===== config.mk =====
export PLATFORM = asap7
export DESIGN_NAME = stream_mux_nxw_flat
export DESIGN_NICKNAME = d
export VERILOG_FILES = /design/src/rtl/stream_mux_nxw_pkg.sv /design/src/rtl/stream_mux_nxw_if.sv /design/src/rtl/stream_mux_nxw_arb.sv /design/src/rtl/stream_mux_nxw.sv /design/src/flat_wrapper.sv
export SDC_FILE = /design/constraint.sdc
export NUM_CORES = 1
export LEC_CHECK = 0
export BUFFER_PORTS_ARGS = -buffer_cell BUFx4_ASAP7_75t_R
export CORE_AREA = 1.2 1.2 7.1 7.3
export CORNER = TC
export CTS_BUF_LIST = BUFx8_ASAP7_75t_R
export CTS_CLUSTER_DIAMETER = 40
export DETAILED_ROUTE_END_ITERATION = 8
export DIE_AREA = 0 0 8.3 8.5
export GPL_TIMING_DRIVEN = 0
export PLACE_DENSITY = 0.82
export SYNTH_ARGS = -nofsm -noshare
export SYNTH_HDL_FRONTEND = slang
export SYNTH_SLANG_ARGS = --single-unit

===== constraint.sdc =====
# times in ps, capacitances in fF
create_clock -name clk -period 240 [get_ports clk]
set_input_delay 12 -clock clk [delete_from_list [all_inputs] [get_ports clk]]
set_output_delay 12 -clock clk [all_outputs]
set_load 10 [all_outputs]

===== src/rtl/stream_mux_nxw_pkg.sv =====
// Shared constants and types for the N-input stream multiplexer.
// Arbitration modes, FSM encoding and a modular increment helper.
package stream_mux_pkg;

   localparam int MODE_RR    = 0;
   localparam int MODE_FIXED = 1;

   typedef enum logic {
      ST_IDLE   = 1'b0,
      ST_LOCKED = 1'b1
   } state_t;

   function automatic int wrap_inc(int v, int n);
      return (v + 1 >= n) ? 0 : v + 1;
   endfunction

endpackage


===== src/rtl/stream_mux_nxw_if.sv =====
// Handshake bundle between the producers, the mux and the consumer.
// The mux uses the slave view; the traffic source uses master.
interface stream_mux_nxw_if #(
   parameter int N  = 4,
   parameter int W  = 8,
   parameter int SW = $clog2(N)
);

   logic [N*W-1:0] in_data;
   logic [N-1:0]   in_valid;
   logic [N-1:0]   in_last;
   logic [N-1:0]   in_ready;
   logic [W-1:0]   out_data;
   logic           out_valid;
   logic           out_last;
   logic [SW-1:0]  out_sel;
   logic           out_ready;
   logic           busy;

   modport master (
      output in_data, in_valid, in_last, out_ready,
      input  in_ready, out_data, out_valid, out_last,
      input  out_sel, busy
   );

   modport slave (
      input  in_data, in_valid, in_last, out_ready,
      output in_ready, out_data, out_valid, out_last,
      output out_sel, busy
   );

endinterface


===== src/rtl/stream_mux_nxw_arb.sv =====
// Combinational arbiter: rotating search from ptr, or fixed
// priority from channel 0. Grant is one-hot or all zero.
module rr_arbiter
   import stream_mux_pkg::*;
#(
   parameter int N    = 4,
   parameter int MODE = MODE_RR,
   parameter int SW   = $clog2(N)
) (
   input  logic [N-1:0]  req,
   input  logic [SW-1:0] ptr,
   output logic [N-1:0]  grant
);

   int   base;
   int   idx;
   logic found;

   always_comb begin
      grant = '0;
      found = 1'b0;
      idx   = 0;
      base  = (MODE == MODE_FIXED) ? 0 : int'(ptr);
      for (int i = 0; i < N; i++) begin
         idx = base + i;
         if (idx >= N) idx = idx - N;
         if (!found && req[SW'(idx)]) begin
            grant[SW'(idx)] = 1'b1;
            found           = 1'b1;
         end
      end
   end

endmodule


===== src/rtl/stream_mux_nxw.sv =====
// Registered N:1 stream mux with per-packet grant lock and
// round-robin or fixed-priority arbitration.
module stream_mux_nxw
   import stream_mux_pkg::*;
#(
   parameter int N    = 4,
   parameter int W    = 8,
   parameter int MODE = MODE_RR
) (
   input  logic            clk,
   input  logic            rst,
   stream_mux_nxw_if.slave bus
);

   localparam int SW = $clog2(N);

   state_t        state_q, state_d;
   logic [SW-1:0] lock_q, lock_d;
   logic [SW-1:0] ptr_q, ptr_d;
   logic [N-1:0]  req, grant;
   logic [SW-1:0] gidx;
   logic [W-1:0]  sel_data;
   logic          sel_last;
   logic          load_en;
   logic          xfer;

   assign load_en = ~bus.out_valid | bus.out_ready;

   // While locked, only the owning channel may compete.
   always_comb begin
      req = bus.in_valid;
      if (state_q == ST_LOCKED)
         req = bus.in_valid & (N'(1) << lock_q);
   end

   rr_arbiter #(
      .N    (N),
      .MODE (MODE),
      .SW   (SW)
   ) u_arb (
      .req   (req),
      .ptr   (ptr_q),
      .grant (grant)
   );

   assign bus.in_ready = rst ? '0 : (grant & {N{load_en}});
   assign xfer = |(bus.in_valid & bus.in_ready);

   always_comb begin
      gidx = '0;
      for (int i = 0; i < N; i++)
         if (grant[i]) gidx = SW'(i);
   end

   assign sel_data = bus.in_data[gidx*W +: W];
   assign sel_last = bus.in_last[gidx];

   always_comb begin
      state_d = state_q;
      lock_d  = lock_q;
      ptr_d   = ptr_q;
      if (xfer) begin
         if (sel_last) begin
            state_d = ST_IDLE;
            ptr_d   = SW'(wrap_inc(int'(gidx), N));
         end else begin
            state_d = ST_LOCKED;
            lock_d  = gidx;
         end
      end
   end

   always_ff @(posedge clk or posedge rst) begin
      if (rst) begin
         state_q <= ST_IDLE;
         lock_q  <= '0;
         ptr_q   <= '0;
      end else begin
         state_q <= state_d;
         lock_q  <= lock_d;
         ptr_q   <= ptr_d;
      end
   end

   always_ff @(posedge clk or posedge rst) begin
      if (rst) begin
         bus.out_valid <= 1'b0;
         bus.out_data  <= '0;
         bus.out_last  <= 1'b0;
         bus.out_sel   <= '0;
      end else if (load_en) begin
         bus.out_valid <= xfer;
         if (xfer) begin
            bus.out_data <= sel_data;
            bus.out_last <= sel_last;
            bus.out_sel  <= gidx;
         end
      end
   end

   assign bus.busy = (state_q == ST_LOCKED);

endmodule


===== src/flat_wrapper.sv =====
// flat-port wrapper written by rule: the top's interface ports become plain ports
module stream_mux_nxw_flat import stream_mux_pkg::*;
#(
   parameter int N    = 4,
   parameter int W    = 8,
   parameter int MODE = MODE_RR
)
  (clk, rst, bus_in_data, bus_in_valid, bus_in_last, bus_out_ready, bus_in_ready, bus_out_data, bus_out_valid, bus_out_last, bus_out_sel, bus_busy);
  stream_mux_nxw_if #(.N(N), .W(W)) bus_i ();
  input  logic clk;
  input  logic rst;
  input wire logic [$bits(bus_i.in_data)-1:0] bus_in_data;
  input wire logic [$bits(bus_i.in_valid)-1:0] bus_in_valid;
  input wire logic [$bits(bus_i.in_last)-1:0] bus_in_last;
  input wire logic [$bits(bus_i.out_ready)-1:0] bus_out_ready;
  output wire logic [$bits(bus_i.in_ready)-1:0] bus_in_ready;
  output wire logic [$bits(bus_i.out_data)-1:0] bus_out_data;
  output wire logic [$bits(bus_i.out_valid)-1:0] bus_out_valid;
  output wire logic [$bits(bus_i.out_last)-1:0] bus_out_last;
  output wire logic [$bits(bus_i.out_sel)-1:0] bus_out_sel;
  output wire logic [$bits(bus_i.busy)-1:0] bus_busy;
  assign bus_i.in_data = bus_in_data;
  assign bus_i.in_valid = bus_in_valid;
  assign bus_i.in_last = bus_in_last;
  assign bus_i.out_ready = bus_out_ready;
  assign bus_in_ready = bus_i.in_ready;
  assign bus_out_data = bus_i.out_data;
  assign bus_out_valid = bus_i.out_valid;
  assign bus_out_last = bus_i.out_last;
  assign bus_out_sel = bus_i.out_sel;
  assign bus_busy = bus_i.busy;
  stream_mux_nxw #(.N(N), .W(W), .MODE(MODE)) u_core (.clk(clk), .rst(rst), .bus(bus_i));
endmodule

==> results_dict.tcl, run 1 <==
set metrics [dict create \
    syn_inst 115 \
    hold_class "in2reg" \
    vias 1249 \
    nets 233 \
    numCtsBuffers 3 \
    clk_path_buf_depth 2 \
    dieArea_sq_um 70.55 \
    final-hold-violation-count 0 \
    diodes 0 \
    period_share_pct 116.6 \
    wl_um 352 \
    wl_per_cell_um 1.511 \
    cts_root_buffer "BUFx8" \
    overflow 0 \
    synth_flop_cell "DFFASRHQNx1" \
    period_needed_ps 279.8 \
    ys_async_sr_fraction_pct 100.0 \
    port-buffer-count 38 \
    core_sq_um 34.64 \
    critical_path_class "reg2out" \
    total_power_uw 666.5 \
    p_per_area_nw_per_um2 29340 \
    critPathMaxStageDelay_ps 59 \
    place_ws_ps -48.52 \
    cts_sinks 15 \
    yosys.area.top_type "DFFASRHQNx1" \
    htreeDepth 1 \
    start_util_pct 40.45 \
    cts_hold_buffers 0 \
    die_y_um 8.500 \
    synth_area_sq_um 14.01 \
    drt_iter0_markers 22 \
    final_core_util_pct 65.57 \
    yosysUniqueCellTypes 25 \
    final_layout_size_suffix_gt1_share_pct 43.39 \
    hold_slack_ps 1.239 \
    max_freq_mhz 3573 \
    tightest_slew_ps 135.7 \
    peakVddDrop_mv 19.58 \
    slew_viol_final 0 \
    grt_max_degree 17 \
    worst_setup_path_start_kind "register" \
    worst_slack_ps -39.84 \
    cts_tree "built" \
    setup_viol 17 \
    slowest_stage "DFFASRHQNx1" \
    drc_errors 0 \
    clock_skew_ps 1.682 \
    ys.warnings.count 1 \
    p_leak_uw 0.01998 \
    max_cap_viol_count 0 \
    relSlewSlack_pct 57.59 \
    yosysSeqAreaShare_pct 40.58 \
    netlist.area_leader.share_pct 40.58 \
    syn_area_per_cell_sq_um 0.1218 \
    crit_path_end_kind "output pin" \
    die_w_um 8.300 \
    synth_seq_cells 15 \
    grt_pass1_vias 1340 \
    crit_path_max_fanout 6 \
    cp_cell_sequence "BUFx6f -> OA21x2 -> AO21x1 -> AOI21x1 -> OA211x2 -> BUFx12f" \
    worstPathArrival_ps 268 \
    synthTopCellsByArea "DFFASRHQNx1 (41%), INVx1 (11%), AOI21x1 (8.3%)" \
    area_growth_pct 62.13 \
    track_usage_pct 6.406 \
    rsz0062_at_grt "true" \
    place_inst 213 \
    first_pass_iters 2 \
    grt_pass1_wl_um 576 \
    ios 60 \
    num_rows 22 \
    avgViaCountPerCell 5.361 \
    violations "setup timing" \
    clkSlewWorstSetupHoldPaths_ps 14 \
    clk_latency_ps 44 \
    ant_nets 0 \
    dp_hpwl_um 270.5 \
    gp_congestion 0.4847 \
    layout.cells.non_filler 233 \
    run_status "complete, but fails checks" \
    worstPathRequired_ps 228 \
]
[flip-flops by register name (all words and copies together), names as in the netlist]
register              cells
u_core.bus.out_valid      1
u_core.ptr_q              2
u_core.bus.busy           1
u_core.bus.out_sel        1
u_core.bus.out_last       1
u_core.bus.out_data       8
u_core.lock_q             1
[final cells by class]
type / count / area (sq um)
Fill cell: 180 / 11.93
Timing Repair Buffer: 55 / 6.036
Multi-Input combinational cell: 54 / 5.992
Sequential cell: 15 / 5.686
Inverter: 35 / 1.545
Tap cell: 44 / 1.283
Buffer: 8 / 0.8165
Tie cell: 18 / 0.7873
Clock buffer: 3 / 0.5249
Clock inverter: 1 / 0.04374
[repair_timing]
item,CTS,global route
setup buffers,13,2
gates resized for setup,14,1
pin swaps,6,5
hold endpoints to repair,0,0
cloned,2,0
setup endpoints to repair,17,17
[worst max-delay path, delay by kind of cell (launching register included)]
kind	cells	cell delay [ps]
buf+inv	2	50
flops	1	59
compound gates	4	113
[final timing paths]
check	start	end	slack, ps	cells after the start
setup / recovery	u_core.bus.busy	bus_in_ready[1]	-40	6
hold / removal	bus_in_last[0]	u_core.ptr_q[0]	1	3
setup reg to reg	u_core.bus.busy	u_core.bus.out_data[1]	-39	8
hold reg to reg	u_core.bus.out_data[7]	u_core.bus.out_data[7]	58	1
max in group asynchronous	rst	u_core.bus.busy	206	2
min in group asynchronous	rst	u_core.bus.out_data[6]	7	2
[per-stage QoR]
stage / setup TNS, ps / area [sq um]
final: -544.1 / 22.72
after detailed placement: -434.4 / 20.08
after global routing: -711.2 / 22.72
after CTS: -436.0 / 22.51
after global placement: -402.8 / 20.08
after floorplan: -356.9 / 14.92
[cells in the final DEF (no fill, tap or decap), types with 3 or more instances in the layout]
cell          n
BUFx4        36
INVx1        35
DFFASRHQNx1  15
TIEHIx1      15
BUFx3        12
AOI21x1      10
BUFx6f        9
AO21x1        9
AO32x1        8
AND2x2        6
OAI21x1       4
BUFx2         4
TIELOx1       3
BUFx8         3
[logic make-up (layout without fill, tap and decap cells)]
kind of cell	after synthesis	in the layout	share of synthesized area, %
other	2	18	0.6243
buffers and inverters	44	102	16.86
DFF	15	15	40.58
and+or+nand+nor	14	14	9.157
AOI/OAI and AO/OA	40	40	32.78
[synthesized netlist by cell type (2+ instances only)]
master	n
AND2x2	7
AO21x1	9
DFFASRHQNx1	15
NOR2x1	2
OA21x2	2
AND3x1	2
INVx1	35
BUFx3	2
BUFx2	5
AOI21x1	10
AO32x1	8
BUFx6f	2
OAI21x1	4
[report_power, final]
part / switching, uW / internal (uW) / leakage [uW]
sequential: 26.3 / 130 / 0.00279
combinational: 246 / 197 / 0.0164
clock: 25.0 / 43.2 / 0.000742
total: 297 / 369 / 0.0200
[per-layer routing]
metal,wire [um],global-route usage (%),vias to the layer above
M1,-,-,494
M2,113,11.73,642
M3,176,13.83,93
M4,49,4.078,20
M5,13,1.510,0
M6,0,0,0
M7,0,0,-
No activity file was read; power rests on OpenSTA's default activity.
==> run 2, diff against run 1 <==
--- a/config.mk
+++ b/config.mk
@@ -6,12 +6,13 @@
 export NUM_CORES = 1
 export LEC_CHECK = 0
 export BUFFER_PORTS_ARGS = -buffer_cell BUFx4_ASAP7_75t_R
-export CORE_AREA = 1.2 1.2 7.1 7.3
+export CAP_MARGIN = 20
+export CORE_AREA = 1.2 1.2 6.6 7.8
 export CORNER = TC
 export CTS_BUF_LIST = BUFx8_ASAP7_75t_R
 export CTS_CLUSTER_DIAMETER = 40
 export DETAILED_ROUTE_END_ITERATION = 8
-export DIE_AREA = 0 0 8.3 8.5
+export DIE_AREA = 0 0 7.8 9
 export GPL_TIMING_DRIVEN = 0
 export PLACE_DENSITY = 0.82
 export SYNTH_ARGS = -nofsm -noshare
==> results_dict.tcl, run 2 (same netlist as run 1, synthesis figures left out) <==
set metrics [dict create \
    nets 231 \
    wl_um 355 \
    period_needed_ps 280.5 \
    diodes 0 \
    reg.largest.list "u_core.bus.out_data (8), u_core.ptr_q (2)" \
    ant_nets 0 \
    worstPathRequired_ps 228 \
    violations "setup timing" \
    peakVddDrop_mv 16.96 \
    clkSlewWorstSetupHoldPaths_ps 13 \
    setup_viol 17 \
    crit_start "u_core.bus.busy" \
    drc_errors 0 \
    place_ws_ps -46.85 \
    p_switching_uw 297.4 \
    final_cell_mix "BUFx4 (36), INVx1 (34), DFFASRHQNx1 (15), TIEHIx1 (15)" \
    run_status "complete, but fails checks" \
    rsz0062_at_grt "true" \
    area_growth_pct 61.92 \
    wl_m2_um 114 \
    wl_per_cell_um 1.524 \
    first_pass_iters 3 \
    top_layer "M5" \
    fillers 152 \
    largest_register_ffs 8 \
    hold_class "in2reg" \
    largest-register "u_core.bus.out_data" \
    port-buffer-count 38 \
    cts_tree "built" \
    grt_pass1_wl_um 584 \
    overflow 0 \
    worst_setup_path_start_kind "register" \
    start_util_pct 42.20 \
    p_leak_uw 0.01994 \
    max_cap_viol_count 0 \
    drt_iter0_markers 19 \
    cp_cell_sequence "BUFx6f -> OA21x2 -> AO21x1 -> AOI21x1 -> OA211x2 -> BUFx12f" \
    avgViaCountPerCell 5.532 \
    critical_path_class "reg2out" \
    relSlewSlack_pct 58.49 \
    p_per_area_nw_per_um2 29270 \
    critPathMaxStageDelay_ps 59 \
    crit_path_end_kind "output pin" \
    max_freq_mhz 3565 \
    m4_length_um 49 \
    gp_congestion 0.4814 \
    total_power_uw 664.1 \
    worst_slack_ps -40.50 \
    ios 60 \
    clock_skew_ps 1.139 \
    hold_start "bus_in_last[0]" \
    numCtsBuffers 3 \
    vias 1289 \
    dp_hpwl_um 274.3 \
    tightest_slew_ps 132.8 \
    final_layout_size_suffix_gt1_share_pct 43.32 \
    swShare_pct 44.79 \
    crit_path_max_fanout 6 \
    m3_length_um 178 \
    r2r-start "u_core.bus.busy" \
    die_y_um 9 \
    track_usage_pct 6.490 \
    layout.cells.non_filler 233 \
    pwr-share-comb_pct 66.2 \
    p_int_uw 366.7 \
    placed_area_sq_um 20.14 \
    hold_slack_ps 3.095 \
    cts_sinks 15 \
    final-hold-violation-count 0 \
    clk_path_buf_depth 2 \
    core_sq_um 33.20 \
    period_share_pct 116.9 \
    critPathTopFamily "compound AO/OA/AOI/OAI gates" \
    num_rows 23 \
    pwr-share-clk_pct 10.2 \
    final_area_sq_um 22.69 \
    dieArea_sq_um 70.20 \
    slowest_stage "DFFASRHQNx1" \
    die_w_um 7.800 \
    layout.cells.most_common "BUFx4" \
    pwr-share-seq_pct 23.7 \
    slew_viol_final 0 \
    cts_root_buffer "BUFx8" \
    place_inst 215 \
    htreeDepth 1 \
    path_buf_inv 2 \
    grt_max_degree 17 \
    clk_latency_ps 43 \
    grt_pass1_vias 1338 \
    worstPathArrival_ps 269 \
]
run 2: cell type report:
| cell class | instances | area, sq um | area share (%) |
|---|---|---|---|
| multi-input combinational | 54 | 5.992 | 26.41 |
| timing repair buffer | 53 | 5.861 | 25.84 |
| sequential | 15 | 5.686 | 25.06 |
| inverter | 35 | 1.575 | 6.941 |
| tap | 46 | 1.341 | 5.913 |
| buffer | 8 | 0.8748 | 3.856 |
| tie | 18 | 0.7873 | 3.470 |
| clock buffer | 3 | 0.5249 | 2.314 |
| clock inverter | 1 | 0.04374 | 0.1928 |
run 2: timing repair:
item | in CTS | in global routing
setup buffers | 10 | 3
hold buffers | 0 | 0
resized for setup | 15 | 3
setup endpoints to repair | 17 | 17
pin swaps | 5 | 4
gates cloned | 2 | 0
run 2: metal layers:
metal	vias up	track usage [%]
M7	-	0
M2	680	12.39
M3	101	13.71
M5	0	1.758
M6	0	0
M4	18	3.782
M1	490	-
run 2: metrics by stage:
stage	setup TNS [ps]	util [%]
after floorplan	-356.9	-
after global placement	-408.5	60.65
after detailed placement	-462.9	60.65
after CTS	-455.5	67.06
after global routing	-626.9	68.34
final	-497.9	68.34
run 2: final timing paths:
path / to / slack (ps) / cells past startpoint
worst max register to register: u_core.bus.out_data[1] / -37 / 8
worst max-delay path: bus_in_ready[1] / -41 / 6
max in group asynchronous: u_core.bus.out_valid / 208 / 2
worst min-delay path: u_core.ptr_q[0] / 3 / 3
worst min register to register: u_core.bus.out_data[0] / 58 / 1
min in group asynchronous: u_core.bus.out_data[7] / 8 / 2
run 2: worst min-delay path: stages:
cell	delay, ps
BUFx4	23
OAI21x1	15
AOI22x1	9
run 2: power by group through the flow:
stage | combinational (uW) | clock, uW | sequential [uW]
after CTS | 425 | 67.9 | 157
after floorplan | 289 | 0 | 155
after detailed placement | 373 | 0 | 158
final | 439 | 67.6 | 157
after global routing | 455 | 71.5 | 160
after global placement | 367 | 0 | 157
==> run 3, diff against run 2 <==
--- a/config.mk
+++ b/config.mk
@@ -5,16 +5,17 @@
 export SDC_FILE = /design/constraint.sdc
 export NUM_CORES = 1
 export LEC_CHECK = 0
+export ABC_AREA = 1
 export BUFFER_PORTS_ARGS = -buffer_cell BUFx4_ASAP7_75t_R
 export CAP_MARGIN = 20
-export CORE_AREA = 1.2 1.2 6.6 7.8
+export CORE_AREA = 1.2 1.2 8.2 8.4
 export CORNER = TC
 export CTS_BUF_LIST = BUFx8_ASAP7_75t_R
 export CTS_CLUSTER_DIAMETER = 40
 export DETAILED_ROUTE_END_ITERATION = 8
-export DIE_AREA = 0 0 7.8 9
+export DIE_AREA = 0 0 9.4 9.6
 export GPL_TIMING_DRIVEN = 0
-export PLACE_DENSITY = 0.82
+export PLACE_DENSITY = 0.83
 export SYNTH_ARGS = -nofsm -noshare
 export SYNTH_HDL_FRONTEND = slang
 export SYNTH_SLANG_ARGS = --single-unit
==> results_dict.tcl, run 3 <==
set metrics [dict create \
    cts_tree "built" \
    final_layout_size_suffix_gt1_share_pct 43.43 \
    rsz0062_at_grt "true" \
    cts_sinks 15 \
    largest-register "u_core.bus.out_data" \
    nets 318 \
    period_share_pct 154.5 \
    gp_congestion 0.5201 \
    dieArea_sq_um 90.24 \
    drc_errors 0 \
    dp_hpwl_um 339.6 \
    die_w_um 9.400 \
    first_pass_iters 3 \
    syn_inst 178 \
    ios 60 \
    p_per_area_nw_per_um2 35740 \
    avgViaCountPerCell 5.736 \
    relSlewSlack_pct 59.79 \
    tightest_slew_ps 128.7 \
    total_power_uw 1195 \
    layout.cells.most_common "BUFx4" \
    peakVddDrop_mv 7.620 \
    clk_latency_ps 44 \
    hold_start "bus_out_ready" \
    num_rows 26 \
    crit_path_max_fanout 10 \
    hold_path_end "u_core.bus.out_valid" \
    drt_iter0_markers 27 \
    syn_area_per_cell_sq_um 0.1254 \
    hold_slack_ps 3.381 \
    worst_setup_path_start_kind "register" \
    worstPathRequired_ps 268 \
    clkSlewWorstSetupHoldPaths_ps 13 \
    numCtsBuffers 3 \
    start_util_pct 46.00 \
    r2r_end "u_core.bus.busy" \
    grt_pass1_wl_um 824 \
    reg.largest.list "u_core.bus.out_data (8), u_core.ptr_q (2)" \
    violations "setup timing" \
    critical_path_class "reg2reg" \
    synth_area_sq_um 22.32 \
    run_status "complete, but fails checks" \
    worstPathArrival_ps 399 \
    port-buffer-count 38 \
    synthTopCellsByArea "DFFASRHQNx1 (25%), AOI21x1 (15%), OAI21x1 (11%)" \
    r2r_slack_ps -131 \
    grt_max_degree 16 \
    period_needed_ps 370.7 \
    track_usage_pct 7.089 \
    r2r-start "u_core.ptr_q[0]" \
    cts_root_buffer "BUFx8" \
    vias 1870 \
    die_y_um 9.600 \
    cp_cell_sequence "BUFx12 -> BUFx12f -> OAI21x1 -> AOI21x1 -> AOI21x1 -> NOR2x2 -> NAND3x1 -> NAND2x1 -> OAI21x1 -> NAND2x2 -> BUFx6f -> NAND2x2 -> AND2x4" \
    ys_async_sr_fraction_pct 100.0 \
    synth_flop_cell "DFFASRHQNx1" \
    synth_seq_cells 15 \
    placed_area_sq_um 28.53 \
    yosysUniqueCellTypes 25 \
    final-hold-violation-count 0 \
    hold_class "in2reg" \
    setup_viol 17 \
    yosysSeqAreaShare_pct 25.47 \
    crit_start "u_core.ptr_q[0]" \
    area_growth_pct 49.77 \
    yosysMostFrequentCell "INVx1" \
    critPathMaxStageDelay_ps 59 \
    ys.warnings.count 1 \
    htreeDepth 1 \
    overflow 0 \
    netlist.area_leader.share_pct 25.47 \
    p_leak_uw 0.03001 \
    slowest_stage "DFFASRHQNx1" \
    core_sq_um 48.52 \
    wl_um 496 \
    yosys.area.top_type "DFFASRHQNx1" \
    final_area_sq_um 33.43 \
    max_cap_viol_count 0 \
    hold_depth 3 \
    final_cell_mix "BUFx4 (38), INVx1 (29), AOI21x1 (28)" \
    largest_register_ffs 8 \
    final_core_util_pct 68.90 \
    worstRegToRegCells 13 \
    clk_path_buf_depth 2 \
    crit_path_end_kind "register" \
    synth_top_cells_by_count "INVx1 (31), AOI21x1 (28), OAI21x1 (22), NOR2x1 (17), DFFASRHQNx1 (15)" \
    diodes 0 \
    finalSetupTns_ps -2082 \
    wl_per_cell_um 1.521 \
    max_freq_mhz 2697 \
    worst_slack_ps -130.7 \
    slew_viol_final 0 \
    grt_pass1_vias 1853 \
    clock_skew_ps 1.195 \
    ant_nets 0 \
]
[run 3: changes by cell type after synthesis, sizes merged, moves of 3 or more]
| cell | previous run | this run |
|---|---|---|
| AO32 | 8 | 0 |
| AOI21 | 10 | 28 |
| NAND2 | 1 | 16 |
| NAND3 | 0 | 7 |
| NOR2 | 3 | 22 |
| OAI21 | 4 | 22 |
| AND2 | 7 | 1 |
| NOR3 | 0 | 3 |
[run 3: worst max path at each step]
| stage | to | slack (ps) | cells after the start |
|---|---|---|---|
| 2_1_floorplan | u_core.bus.busy | -126 | 13 |
| 3_3_place_gp | u_core.bus.out_valid | -145 | 12 |
| 3_5_place_dp | u_core.bus.out_valid | -147 | 12 |
| 4_1_cts | bus_in_ready[1] | -136 | 11 |
| 5_1_grt | u_core.bus.busy | -143 | 13 |
| 6_report | u_core.bus.busy | -131 | 13 |
[run 3: worst max-delay path, delay by kind of cell (launching register included)]
kind | cells | cell delay (ps)
compound gates | 4 | 83
buf+inv | 3 | 79
simple gates | 6 | 128
flops | 1 | 59
[run 3: per-stage QoR]
| stage | worst slack (ps) | std cells |
|---|---|---|
| after floorplan | -125.6 | 194 |
| after global placement | -144.8 | 284 |
| after detailed placement | -147.0 | 284 |
| after CTS | -135.6 | 324 |
| after global routing | -142.9 | 326 |
| final | -130.7 | 326 |
[run 3: area by class of cell]
cell class	instances	area (sq um)
sequential	15	5.686
fill	213	15.09
buffer	9	1.473
multi-input combinational	114	13.49
tap	52	1.516
clock inverter	1	0.05832
tie	18	0.7873
timing repair buffer	77	8.019
clock buffer	3	0.5249
inverter	37	1.881
[run 3: logic make-up after synthesis]
| family | Yosys count | share of synthesized area (%) |
|---|---|---|
| XOR/XNOR | 1 | 0.7838 |
| other | 2 | 0.3919 |
| buffers and inverters | 47 | 15.81 |
| AO/OA/AOI/OAI | 62 | 30.89 |
| flip-flops | 15 | 25.47 |
| AND/OR/NAND/NOR | 51 | 26.65 |
[run 3: layer usage]
layer,vias to the layer above,wire length (um),track usage (%)
M1,731,-,-
M7,-,0,0
M5,0,31,2.460
M6,0,0,0
M2,1002,167,14.01
M3,100,261,15.71
M4,37,36,1.995
[run 3: power by group]
group / switching, uW / internal (uW)
clock: 26.5 / 43.5
sequential: 15.4 / 131
combinational: 581 / 398
total: 622 / 573
[run 3: repair_timing]
action	4_1_cts	5_1_grt
hold buffers	8	0
endpoints found under the setup margin	17	17
setup buffers	25	3
pin swaps	22	14
cloned	3	0
hold endpoints to repair	8	0
gates resized for setup	18	4
